[src/rtl/fir4_mac_datapath.sv]
`default_nettype none
// ============================================================================
// Module   : fir4_mac_datapath
// Purpose  : 4-tap signed FIR multiply-accumulate datapath driven by a
//            4-state frame controller (tap select, load and clear strobes).
// Revision : 1.0 - initial release
// ============================================================================
module fir4_mac_datapath #(
    parameter int DATA_W = 8,
    parameter int COEF_W = 8,
    parameter int ACC_W  = DATA_W + COEF_W + 2
) (
    input  logic                     ph1,
    input  logic                     reset,
    input  logic [1:0]               mux_control,
    input  logic                     data_load,
    input  logic                     clear_accum,
    input  logic signed [DATA_W-1:0] sample_in,
    input  logic                     coef_we,
    input  logic [1:0]               coef_addr,
    input  logic signed [COEF_W-1:0] coef_data,
    output logic signed [ACC_W-1:0]  result_out,
    output logic                     out_valid
);

    localparam int         PROD_W  = DATA_W + COEF_W;
    localparam int         GUARD_W = ACC_W - PROD_W;
    localparam logic [2:0] c_FULL  = 3'd4;

    logic signed [DATA_W-1:0] r_taps [0:3];
    logic signed [COEF_W-1:0] r_coef [0:3];
    logic signed [ACC_W-1:0]  r_acc;
    logic [2:0]               r_fill_cnt;
    logic signed [ACC_W-1:0]  r_result;
    logic                     r_valid;

    logic signed [DATA_W-1:0] w_tap;
    logic signed [COEF_W-1:0] w_coef;
    logic signed [PROD_W-1:0] w_tap_ext;
    logic signed [PROD_W-1:0] w_coef_ext;
    logic signed [PROD_W-1:0] w_prod;
    logic signed [ACC_W-1:0]  w_prod_ext;
    logic signed [ACC_W-1:0]  w_sum;
    logic                     w_capture;

    // Operands are widened to the full product width first so the multiply
    // is exact and signed without relying on context-width rules.
    assign w_tap      = r_taps[mux_control];
    assign w_coef     = r_coef[mux_control];
    assign w_tap_ext  = {{COEF_W{w_tap[DATA_W-1]}}, w_tap};
    assign w_coef_ext = {{DATA_W{w_coef[COEF_W-1]}}, w_coef};
    assign w_prod     = w_tap_ext * w_coef_ext;
    assign w_prod_ext = {{GUARD_W{w_prod[PROD_W-1]}}, w_prod};
    assign w_sum      = r_acc + w_prod_ext;
    assign w_capture  = clear_accum && (r_fill_cnt == c_FULL);

    always_ff @(posedge ph1 or posedge reset) begin
        if (reset) begin
            for (int i = 0; i < 4; i++) begin
                r_taps[i] <= '0;
                r_coef[i] <= '0;
            end
            r_acc      <= '0;
            r_fill_cnt <= '0;
            r_result   <= '0;
            r_valid    <= 1'b0;
        end else begin
            r_acc   <= clear_accum ? '0 : w_sum;
            r_valid <= w_capture;
            if (w_capture) begin
                r_result <= w_sum;
            end
            // Shift happens after this edge; the sum above saw the old taps.
            if (data_load) begin
                r_taps[0] <= sample_in;
                for (int i = 1; i < 4; i++) begin
                    r_taps[i] <= r_taps[i-1];
                end
                if (r_fill_cnt != c_FULL) begin
                    r_fill_cnt <= r_fill_cnt + 3'd1;
                end
            end
            if (coef_we) begin
                r_coef[coef_addr] <= coef_data;
            end
        end
    end

    assign result_out = r_result;
    assign out_valid  = r_valid;

endmodule
`default_nettype wire

[config.mk]
export PLATFORM = asap7
export DESIGN_NAME = fir4_mac_datapath
export DESIGN_NICKNAME = d
export VERILOG_FILES = /design/src/rtl/fir4_mac_datapath.sv
export SDC_FILE = /design/constraint.sdc
export NUM_CORES = 1
export LEC_CHECK = 0
export ABC_AREA = 1
export BUFFER_PORTS_ARGS = -buffer_cell BUFx2_ASAP7_75t_R
export CORE_MARGIN = 1
export CORE_UTILIZATION = 30
export CORNER = WC
export DETAILED_ROUTE_END_ITERATION = 8
export PLACE_DENSITY = 0.48
export SLEW_MARGIN = 20
export SYNTH_ARGS = -nofsm -noshare
export SYNTH_HDL_FRONTEND = slang
export SYNTH_SLANG_ARGS = --single-unit
[constraint.sdc]
# times in ps, capacitances in fF
create_clock -name ph1 -period 1690 [get_ports ph1]
set_input_delay 84.5 -clock ph1 [delete_from_list [all_inputs] [get_ports ph1]]
set_output_delay 84.5 -clock ph1 [all_outputs]
set_load 2 [all_outputs]
Word level (Yosys, flattened, before mapping)
Cells that the tools add are included.

word-level totals
  register bits after elaboration = 104
  input bits = 25
  output and inout port bits = 19
  word-level logic and storage cells = 35

operators by class
  add/subtract/negate cells = 2
  multipliers = 1
  $lt $le $gt $ge = 3
  equal/unequal tests = 2
  multiplexer cells = 10
  bitwise logic cells = 2
  reductions and logical operators = 3

operators by type and width
  cell                                                                          count
  8-bit 2-to-1 mux                                                              5
  8-bit binary-select mux with 2-bit select                                     2
  32-bit bitwise mux                                                            1
  18-bit by 16-bit adder with 18-bit output                                     1
  18-bit 2-to-1 mux                                                             1
  8-bit demux with 2-bit select                                                 1
  8-bit by 8-bit multiplier with 16-bit output                                  1
  3-bit >= comparator, second input constant                                    2
  2-bit inverter with 3-bit output                                              2
  3-bit by 1-bit adder with 3-bit output, second input constant                 1
  3-bit equality test, second input constant                                    1
  3-bit by 1-bit less-than comparator with 1-bit output, second input constant  1
  3-bit inequality test, second input constant                                  1
  1-bit logical AND                                                             2
  2-bit AND reduction                                                           1

Logic depth before layout (Yosys ltp)
Gate-level depths: netlist (run 1).

  depth after elaboration = 7
  gate-level depth with buffers = 30
  depth with buffers taken out = 28

Worst setup path before layout (run 1)
OpenSTA, ideal clock, no wires.

  path type = input -> register
  from = in mux_control[0]
  to = reg r_result[17], in the netlist result_out[17]
  setup time = 37.3 ps
  data arrival time = 1230.6 ps
  required time = 1652.7 ps
  slack = 422.1 ps
  stages on the path = 25
  path buffers = 2
  path through = BUFx12f -> INVx8 -> BUFx12f -> NOR2x1 -> OAI22x1 -> INVx4 -> NAND2x1 -> INVx1 -> FAx1 -> FAx1 -> INVx1 -> XOR2x2 -> FAx1 -> XOR2x2 -> XOR2x2 -> NOR2x1 -> NAND2x1 -> INVx1 -> AND3x1 -> NAND2x1 -> NAND2x1 -> INVx1 -> OAI21x1 -> NAND2x1 -> AOI21x1

between the ends
  longest elaborated chain between the ends = 6
  elaborated cells on any way between the ends = 9
  classes of those cells = add/sub (1); mul (1); mux (6); bitwise (1)

RTL lines
  item                                                          RTL line  source
  start, declared                                               15        input logic [1:0] mux_control,
  2-bit inverter with 3-bit output (implied by the code) *      48, 49
  8-bit binary-select mux with 2-bit select (on tied branches)  48, 49
  8-bit 2-to-1 mux (on tied branches) (2 in series)             48, 49
  8-bit by 8-bit multiplier with 16-bit output *                52        assign w_prod = w_tap_ext * w_coef_ext;
  18-bit by 16-bit adder with 18-bit output *                   54        assign w_sum = r_acc + w_prod_ext;
  end signal, assigned                                          71        r_result <= w_sum;
  end, declared                                                 34        logic signed [ACC_W-1:0] r_result;

Every way passes the cells marked *; elsewhere a longest branch is shown, timed or not. The select of a mux whose other input is x is not followed.
A chain may end at the register's enable or synchronous reset.

Worst setup path in the final report (run 1)
  from = in mux_control[1]
  to = reg r_result[15], in the netlist result_out[15]

The elaborated chain is that of the path after synthesis.

==> results of run 1 <==
## registers in the layout (all words and copies together), names as in the netlist
register    cells
r_coef         32
r_taps         32
r_fill_cnt      3
r_acc          18
out_valid       1
result_out     18
## layout make-up
| type | instances | area [um2] | share of cell area [%] |
|---|---|---|---|
| multi-input cells | 609 | 69.6 | 52.3 |
| well taps | 148 | 4.32 | 3.24 |
| clock buffers | 11 | 1.20 | 0.898 |
| clock inverters | 5 | 0.773 | 0.581 |
| tie cells | 104 | 4.55 | 3.42 |
| flip-flops and latches | 104 | 39.4 | 29.6 |
| inverters | 185 | 8.35 | 6.28 |
| repair buffers | 65 | 4.87 | 3.66 |
## worst paths after layout
path / startpoint / end / slack [ps] / cells past startpoint
worst max-delay path: mux_control[1] / result_out[15] / 365 / 27
worst min-delay path: coef_data[7] / r_coef[23] / 9 / 2
worst max register to register: r_taps[15] / result_out[15] / 378 / 25
worst min register to register: r_fill_cnt[1] / r_fill_cnt[1] / 85 / 1
max in group asynchronous: reset / r_coef[21] / 1483 / 4
min in group asynchronous: reset / r_acc[3] / 26 / 3
## Yosys cell counts
master and count:
INVx4_ASAP7_75t_R 2, OAI22x1_ASAP7_75t_R 5, BUFx3_ASAP7_75t_R 1, MAJx2_ASAP7_75t_R 2, AO32x1_ASAP7_75t_R 7, NAND3x1_ASAP7_75t_R 5
FAx1_ASAP7_75t_R 72, OA21x2_ASAP7_75t_R 29, AOI22x1_ASAP7_75t_R 1, AND2x2_ASAP7_75t_R 38, DFFASRHQNx1_ASAP7_75t_R 104, BUFx12f_ASAP7_75t_R 3
NOR3x1_ASAP7_75t_R 2, OR2x2_ASAP7_75t_R 7, BUFx2_ASAP7_75t_R 32, TIEHIx1_ASAP7_75t_R 1, XOR2x2_ASAP7_75t_R 46, NAND2x2_ASAP7_75t_R 3
NOR2x1_ASAP7_75t_R 147, NOR2x2_ASAP7_75t_R 5, NAND2x1_ASAP7_75t_R 82, AND3x1_ASAP7_75t_R 8, OR3x1_ASAP7_75t_R 7, AOI21x1_ASAP7_75t_R 17
INVx8_ASAP7_75t_R 1, OA22x2_ASAP7_75t_R 3, BUFx4f_ASAP7_75t_R 3, OAI21x1_ASAP7_75t_R 27, XNOR2x2_ASAP7_75t_R 11, AO21x1_ASAP7_75t_R 81
XOR2x1_ASAP7_75t_R 3, INVx1_ASAP7_75t_R 181, INVx3_ASAP7_75t_R 1, AND4x1_ASAP7_75t_R 1, BUFx6f_ASAP7_75t_R 2
## logic make-up after synthesis
logic type	count (synthesis)	share of synthesized area, %
compound gates	170	14.3
buf+inv	226	10.0
simple gates	305	22.8
other cells	1	0.0361
xor+xnor	60	7.97
fa+ha+maj	74	12.3
flops	104	32.5
## routing by layer
| layer | vias to the layer above | GRT usage [%] | share of wire (%) |
|---|---|---|---|
| M7 | - | 0 | 0 |
| M6 | 0 | 0 | 0 |
| M5 | 0 | 1.24 | 1.6 |
| M4 | 28 | 1.59 | 4.6 |
| M3 | 192 | 11.8 | 48 |
| M2 | 4306 | 14.9 | 46 |
| M1 | 2842 | - | - |
## stage by stage
step / std cells / hold WS (ps) / cell area, um2
finish: 1231 / 8.90 / 133
floorplan: 1043 / 82.3 / 126
detailed placement: 1201 / 85.8 / 130
global route: 1231 / 0.410 / 133
global placement: 1199 / 85.5 / 130
CTS: 1228 / 0.613 / 133
==> run summary, run 1 <==
The run finished with clean final reports. The normalized max-slew margin is 25.6%. TritonCTS built the clock tree.

The via count of the first global-routing pass is 7,150. The mean number of vias per cell came out at 5.99. The path class of the lowest-slack min-delay path is input pin to register. The required time at the endpoint of the critical path came out at 1760 ps. Setup repair after global routing left no endpoint under its margin. The proportion of synthesized chip area in sequential cells came out at 32.5%. The post-synth design cell area came out at 121 um2.

The area fraction of the dominant cell type after synthesis is 32.5%. On the critical path the largest part of the delay comes from adder cells. For this design the top-level I/O count stands at 44. Clock-pin slew was measured on the worst setup and hold paths at 53 ps. By instance count, the cell type seen most on the critical path is NAND2x1_ASAP7_75t_R. The overall fraction of global-route tracks in use is 6.05%. The first-pass GRT wire length came out at 3730 um. The total CTS buffers came out at 9. The maximum clock path buffer count came out at 2.

In the layout the commonest cells are INVx1_ASAP7_75t_R, NOR2x1_ASAP7_75t_R, DFFASRHQNx1_ASAP7_75t_R, TIEHIx1_ASAP7_75t_R, NAND2x1_ASAP7_75t_R. At the pin with the least slew margin, the transition time is 238 ps. The setup slack of the critical path after layout came out at 365 ps. The total core area is 400 um2. The post-cts resize count is 0. The number of buffers inserted by post-CTS setup repair is 0. In the post-synthesis netlist, the biggest area contributors are DFFASRHQNx1_ASAP7_75t_R, FAx1_ASAP7_75t_R, NOR2x1_ASAP7_75t_R, INVx1_ASAP7_75t_R, XOR2x2_ASAP7_75t_R.

The final clock period utilization by the worst path came out at 78.4%. The tree is rooted in a BUFx4_ASAP7_75t_R. The commonest non-fill, non-tap cell in the layout is INVx1_ASAP7_75t_R. Clock tree synthesis found a total of 104 sinks. The H-tree depth came out at 3. The routability congestion estimate from global placement came out at 0.545.

The layout overhead on the synthesized area is 9.78%. The yosys synthesis warning count is 1. The antenna diode instance count is 0. The floorplan step set the die width to 22.1 um. After the last flow step, the layout net total stands at 1,175. Counting the fill cells in the layout gives 1,997.

The HPWL after detailed placement came out at 1740 um. The chip height is 22.1 um. The average routed wire per standard cell came out at 1.84 um. The largest single stage delay on the critical path is 113 ps. The number of setup violations in the final report is 0.

The worst path arrival time is 1395 ps. The M3 wire length is 1090 um. The effective utilization at floorplan is 30.3%.

The total of hold buffers inserted after clock tree synthesis is 11. The register bit count reported by yosys came out at 104. The worst clock skew came out at 10.8 ps. The maximum clock rate came out at 755 MHz. The final layout contains routed wiring with a total length of 2270 um. Of all cell types, the one taking the most synthesized area is DFFASRHQNx1_ASAP7_75t_R. The ratio of cells with drive above 1 in the final layout is 21.2%. The amount of wire on M4 after detailed routing is 104 um. The detailed-routing iteration count for the pre-antenna-repair pass is 4.

The number of nets with antenna violations after detailed routing came out at 0. The kind of critical path is input pin to register. After detailed routing, the wire length on M2 is 1040 um.

The time the final worst path needs with I/O delays and setup is 1325 ps. The number of maximum-capacitance constraint violations came out at 0. The number of pins exceeding their max-slew limit in the final report was 0. The worst setup path is launched from an input pin. The count of final hold-check violations came out at 0.

The site row count came out at 74. Together, buffers and inverters on the worst path number 8. The post-place setup slack came out at 239 ps. Cells fill 33.2% of the core in the end. The standard cell with the maximum stage delay on the critical path is INVx1_ASAP7_75t_R.

The die covers 488 um2. A synthesized cell averages 0.129 um2. Input and output buffers added on the ports amount to 43. The clock latency on the worst-skew pair is 107 ps. Entering global routing, the biggest net connects 68 pins.

The distinct cell type count after synthesis came out at 35. The largest fanout of any net on the critical path came out at 17. Synthesis produced a netlist whose cell count is 940.

After global routing the overflow that remains totals 0. The remaining design rule violation count is 0. The total negative slack for setup checks is 0 ps. The element type at the critical path end is a register.

The routed layout has 7,368 vias. The number of DRC violations after detailed-routing iteration 0 is 161.
Power of run 1 is not shown: default switching activity piles up to over one toggle a cycle in this logic, so the estimate is an artifact.
==> run 2: changes to the inputs <==
Clock period 1690 ps to 1360 ps, I/O delays scaled along.
==> run summary, run 2 (synthesized netlist as in run 1, its figures left out) <==
TritonCTS built the clock tree. The worst hold path begins at coef_data[5]. The maximum number of pins on one net before global-route repair is 56. Data arrives at the worst endpoint at 1350 ps. The cell type with the highest occurrence count on the critical path is NAND2x1_ASAP7_75t_R.

At the end of the flow, the number of nets in the layout was 1,192. The count of final hold-check violations came out at 0. The via count of the first global-routing pass came to 7,278. The remaining design rule violation count is 0. The first-pass GRT wire length came out at 3680 um. The worst path uses 94.0% of the clock period. The kind of critical path is register to register.

The number of maximum-capacitance constraint violations is 0. The HPWL after detailed placement came out at 1780 um. The run finished with clean final reports.

The count of pins on the block boundary came out at 44. The number of setup violations in the final report came out at 0. The slew at the pin closest to its max-slew limit is 233 ps. The cell sitting at the root of the clock tree is a BUFx4_ASAP7_75t_R. TritonCTS created 9 clock buffers. The area growth from synthesis to layout is 11.0%. The routability congestion estimate from global placement is 0.535. In this run the vertical extent of the chip is 22.1 um. The library cells used most frequently in the layout, excluding fill and tap cells, are INVx1_ASAP7_75t_R, NOR2x1_ASAP7_75t_R, DFFASRHQNx1_ASAP7_75t_R, TIEHIx1_ASAP7_75t_R, NAND2x1_ASAP7_75t_R. In this run the tightest slew margin relative to its limit is 27.1%. The H-tree depth came out at 3. The total negative slack for setup checks came out at 0 ps. The effective utilization at floorplan is 30.3%. Row generation in the floorplan step produced 74 rows. The number of DRC violations after detailed-routing iteration 0 came out at 142. Clock-pin slew was measured on the worst setup and hold paths at 50 ps. The total wirelength of the detailed-routed design is 2240 um. For this design, the sink count on the clock tree is 104. The slowest stage of the critical path is the FAx1_ASAP7_75t_R cell. The floorplan step defined a die boundary enclosing 488 um2. The total overflow reported by the global router came out at 0. Walking the worst path, the cells encountered are OAI21x1 -> OAI22x1 -> INVx4 -> NAND2x1 -> INVx1 -> BUFx2 -> FAx1 -> FAx1 -> INVx1 -> XOR2x2 -> FAx1 -> XOR2x2 -> XOR2x2 -> NOR2x1 -> NAND2x1 -> INVx1 -> AND3x1 -> NAND2x1 -> NAND2x1 -> INVx1 -> OAI21x1 -> NAND2x1 -> AOI21x1. The worst clock skew is 9.07 ps. The path class of the lowest-slack min-delay path is input pin to register.

The first TritonRoute pass finished after 4 iterations. The mean number of vias per cell is 5.95. The total core area is 400 um2. Data on the critical path is required at its endpoint by 1432 ps. For this run, the total global-route usage over all layers was measured as 5.95%. The antenna diode instance count came out at 0.

The routed via count is 7,423. Tracing the worst setup path back leads to its startpoint at r_taps[15]. The width of the die is 22.1 um. The largest registers in the layout are r_coef: 32 flops, r_taps: 32 flops. In the final layout, the share of cells above drive strength 1 is 22.5%. The number of buffers inserted by post-CTS setup repair came out at 0. The number of pins exceeding their max-slew limit in the final report came out at 0. In this run the critical register-to-register path is launched from r_taps[15].

Counting along the longest clock path gives a buffer depth of 2. The largest fanout of any net on the critical path came out at 8. The startpoint kind of the worst setup timing path is a register.

Setup repair after global routing left no endpoint under its margin. Leaving out fill and tap cells, the most frequent cell in the layout is INVx1_ASAP7_75t_R. The clock latency on the worst-skew pair came out at 106 ps. The average routed wire per standard cell is 1.79 um. The post-cts resize count came out at 0. The maximum clock rate came out at 782 MHz. The time the final worst path needs with I/O delays and setup came out at 1278 ps. The number of nets with antenna violations after detailed routing came out at 0. The stage delay of the slowest cell on the critical path is 145 ps. STA classifies the critical path endpoint as a register. Input and output buffers added on the ports amount to 43.
[run 2: stage by stage]
step | utilization (%) | worst slack, ps | cell area, um2 | cells | hold WS, ps
finish | 33.6 | 81.9 | 135 | 1248 | 18.2
global route | 33.6 | 9.39 | 135 | 1248 | 6.95
CTS | 33.4 | 30.1 | 134 | 1238 | 1.05
detailed placement | 32.6 | -23.3 | 130 | 1205 | 85.9
global placement | 32.6 | -8.12 | 130 | 1205 | 85.2
floorplan | - | 109 | 126 | 1043 | 77.9
[run 2: worst paths after layout]
path	slack (ps)	depth (start not counted)	end
worst max-delay path	82	23	result_out[17]
worst min-delay path	18	3	r_coef[29]
worst max register to register	82	23	result_out[17]
worst min register to register	85	1	r_fill_cnt[1]
max in group asynchronous	1136	4	r_acc[17]
min in group asynchronous	23	3	r_taps[16]
[run 2: routing by layer]
| metal | wire, um | global-route usage, % |
|---|---|---|
| M2 | 982 | 14.3 |
| M3 | 1110 | 11.9 |
| M4 | 107 | 1.53 |
| M5 | 38 | 1.26 |
| M6 | 0 | 0 |
| M7 | 0 | 0 |
[run 2: final cells by class]
cell class / count / area [um2]
Inverter: 185 / 8.35
Clock inverter: 5 / 0.991
Timing Repair Buffer: 82 / 6.14
Tap cell: 148 / 4.32
Multi-Input combinational cell: 609 / 69.6
Tie cell: 104 / 4.55
Fill cell: 1985 / 266
Clock buffer: 11 / 1.20
Sequential cell: 104 / 39.4
[run 2: critical path: cells and delay by family, from the launching register on]
| kind | cells | cell delay, ps |
|---|---|---|
| xor+xnor | 3 | 175 |
| compound gates | 4 | 118 |
| fa+ha+maj | 3 | 369 |
| buf+inv | 6 | 281 |
| flops | 1 | 122 |
| simple gates | 7 | 175 |
[run 2: timing repair]
action,in CTS,in global routing
endpoints found under the setup margin,0,2
hold buffers,17,8
endpoints found under the hold margin,42,8
Power of run 2 is left out for the same reason.
==> run 3: changes to the inputs <==
==> constraint.sdc (replaced) <==
# times in ps, capacitances in fF
create_clock -name ph1 -period 1360 [get_ports ph1]
set_input_delay 136 -clock ph1 [delete_from_list [all_inputs] [get_ports ph1]]
set_output_delay 136 -clock ph1 [all_outputs]
set_load 2 [all_outputs]
==> run summary, run 3 (synthesized netlist as in run 1, its figures left out) <==
The total overflow reported by the global router is 0. The final layout contains routed wiring with a total length of 2240 um. The cell total after placement came out at 1,214. The terminating pin of the worst hold path is r_taps[27]. The number of pins exceeding their max-slew limit in the final report is 0. The count of final hold-check violations was 0. Max-cap violations in this run came to 0. The largest registers in the layout are r_coef: 32 flops, r_taps: 32 flops. The final clock period utilization by the worst path is 90.3%. The clock latency on the worst-skew pair came out at 108 ps. The clock drives 104 sinks. The maximum number of pins on one net before global-route repair came out at 57. After clock tree synthesis, the clock-pin slew on the worst setup and hold paths is 55 ps. The via count of the first global-routing pass is 7,059. The width of the die came out at 22.1 um.

The die covers 488 um2. The worst hold path begins at sample_in[3]. The floorplan step defined a core boundary enclosing 400 um2.

In the final timing run, aggregate negative setup slack is 0 ps. The worst reg-to-reg setup slack is 145 ps. The number of buffers and inverters on the critical path is 9. The depth of the worst hold-timing path is 2.

Summed over all nets, the half-perimeter wirelength after detailed placement is 1760 um. 0 antenna diodes ended up in the layout. The flow ran to the end, and the final reports show no timing, DRC or antenna violations. The count of port buffers added during placement is 43. The normalized max-slew margin is 26.1%. The clock tree synthesis step divided the H-tree into 3 levels. The maximum clock rate is 814 MHz. STA classifies the critical path startpoint as an input pin. The count of placed standard cells in the final layout, fillers left out is 1,232. The clock passes through at most 2 buffers. The kind of critical path is input pin to register. The first-pass GRT wire length is 3660 um. For this run, the post-layout net count is 1,176. The tightest min-delay check is of the input pin to register type.

The count of pins on the block boundary is 44. The end of the worst register-to-register path is result_out[17]. The post-cts resize count came out at 0. The logic depth of the worst register-to-register path is 24.

Dividing the detail-routed wire length by the instance count gives 1.82 um. The library cell used most frequently in the layout, excluding fill and tap cells, is INVx1_ASAP7_75t_R. The number of nets with antenna violations after detailed routing came out at 0.

On the final layout, the worst clock skew is 10.4 ps. The effective utilization at floorplan is 30.3%. At the worst endpoint, the arrival time is 1304 ps. The number of setup violations in the final report came out at 0. The startpoint identified for the worst register-to-register timing path is r_taps[15].

The total of hold buffers inserted after clock tree synthesis is 0. The layout overhead on the synthesized area is 10.1%. The number of fill cells is 1,980. The site row count came out at 74.

The total CTS buffers came out at 9. At the worst endpoint, the required time is 1436 ps. Setup repair after global routing left no endpoint under its margin. The stage delay of the slowest cell on the critical path came out at 110 ps. The overall fraction of global-route tracks in use is 5.98%. The remaining design rule violation count came out at 0. The congestion estimate from routability-driven global placement came to 0.541. The chip height is 22.1 um. The slew at the pin closest to its max-slew limit is 236 ps. The mean number of vias per cell is 5.94. On the final layout, the worst hold slack is 46.5 ps. The largest fanout of any net on the critical path is 31. The kind of cell adding the most delay to the critical path is adder cells. Once the clock tree was built, the setup fixing pass inserted 0 buffers. The time the final worst path needs with I/O delays and setup came out at 1228 ps. For this design, the slowest cell found on the critical path is FAx1_ASAP7_75t_R. The number of DRC violations after detailed-routing iteration 0 came out at 171. The ratio of cells with drive above 1 in the final layout came out at 21.3%. At the end of the flow the core is filled with cells to 33.3%. Among the stages of the critical path, the cell type that occurs most often is NAND2x1_ASAP7_75t_R. The detailed-routing iteration count for the pre-antenna-repair pass came out at 4.

The tree is rooted in a BUFx4_ASAP7_75t_R. STA classifies the critical path endpoint as a register. TritonCTS built the clock tree. The routed via count is 7,313.

The top cell types in the final layout, fill and taps aside, are INVx1_ASAP7_75t_R, NOR2x1_ASAP7_75t_R, DFFASRHQNx1_ASAP7_75t_R, TIEHIx1_ASAP7_75t_R, NAND2x1_ASAP7_75t_R.
-- run 3: changes by cell type in the layout (fill, tap and decap cells not counted), sizes merged --
cell  before  now
BUF       93   75
INV      188  190
-- run 3: worst reg2reg max path: cells and delay by family (launching register included) --
kind	cells	stage delay [ps]
xor+xnor	2	126
compound gates	4	102
buf+inv	7	268
flops	1	121
simple gates	7	169
fa+ha+maj	4	401
-- run 3: how the worst max path moves through the flow --
| stage | startpoint | to | slack, ps | cells past startpoint |
|---|---|---|---|---|
| CTS | mux_control[0] | result_out[15] | 128 | 25 |
| global placement | mux_control[0] | result_out[15] | 12 | 25 |
| floorplan | mux_control[0] | result_out[17] | 41 | 25 |
| detailed placement | mux_control[0] | result_out[17] | 8 | 26 |
| global route | r_taps[15] | result_out[17] | 73 | 24 |
| finish | mux_control[0] | result_out[17] | 132 | 26 |
-- run 3: area by class of cell --
class | count | area, um2 | area share [%]
multi-input cells | 609 | 69.6 | 52.1
clock inverters | 7 | 1.25 | 0.939
inverters | 185 | 8.35 | 6.26
well taps | 148 | 4.32 | 3.23
tie cells | 104 | 4.55 | 3.41
repair buffers | 66 | 5.06 | 3.79
clock buffers | 9 | 0.919 | 0.688
flip-flops and latches | 104 | 39.4 | 29.5
-- run 3: metal layers --
metal / wire length (um) / track usage (%)
M2: 993 / 14.9
M3: 1090 / 11.5
M4: 120 / 1.61
M5: 37 / 1.26
M6: 0 / 0
M7: 0 / 0
-- run 3: metrics by stage --
stage                     instance area, um2  setup WS (ps)
after global routing                     133           73.4
after detailed placement                 131           7.72
final                                    133            132
after CTS                                133            128
after floorplan                          126           40.6
after global placement                   131           12.3
Power of run 3 is left out for the same reason.
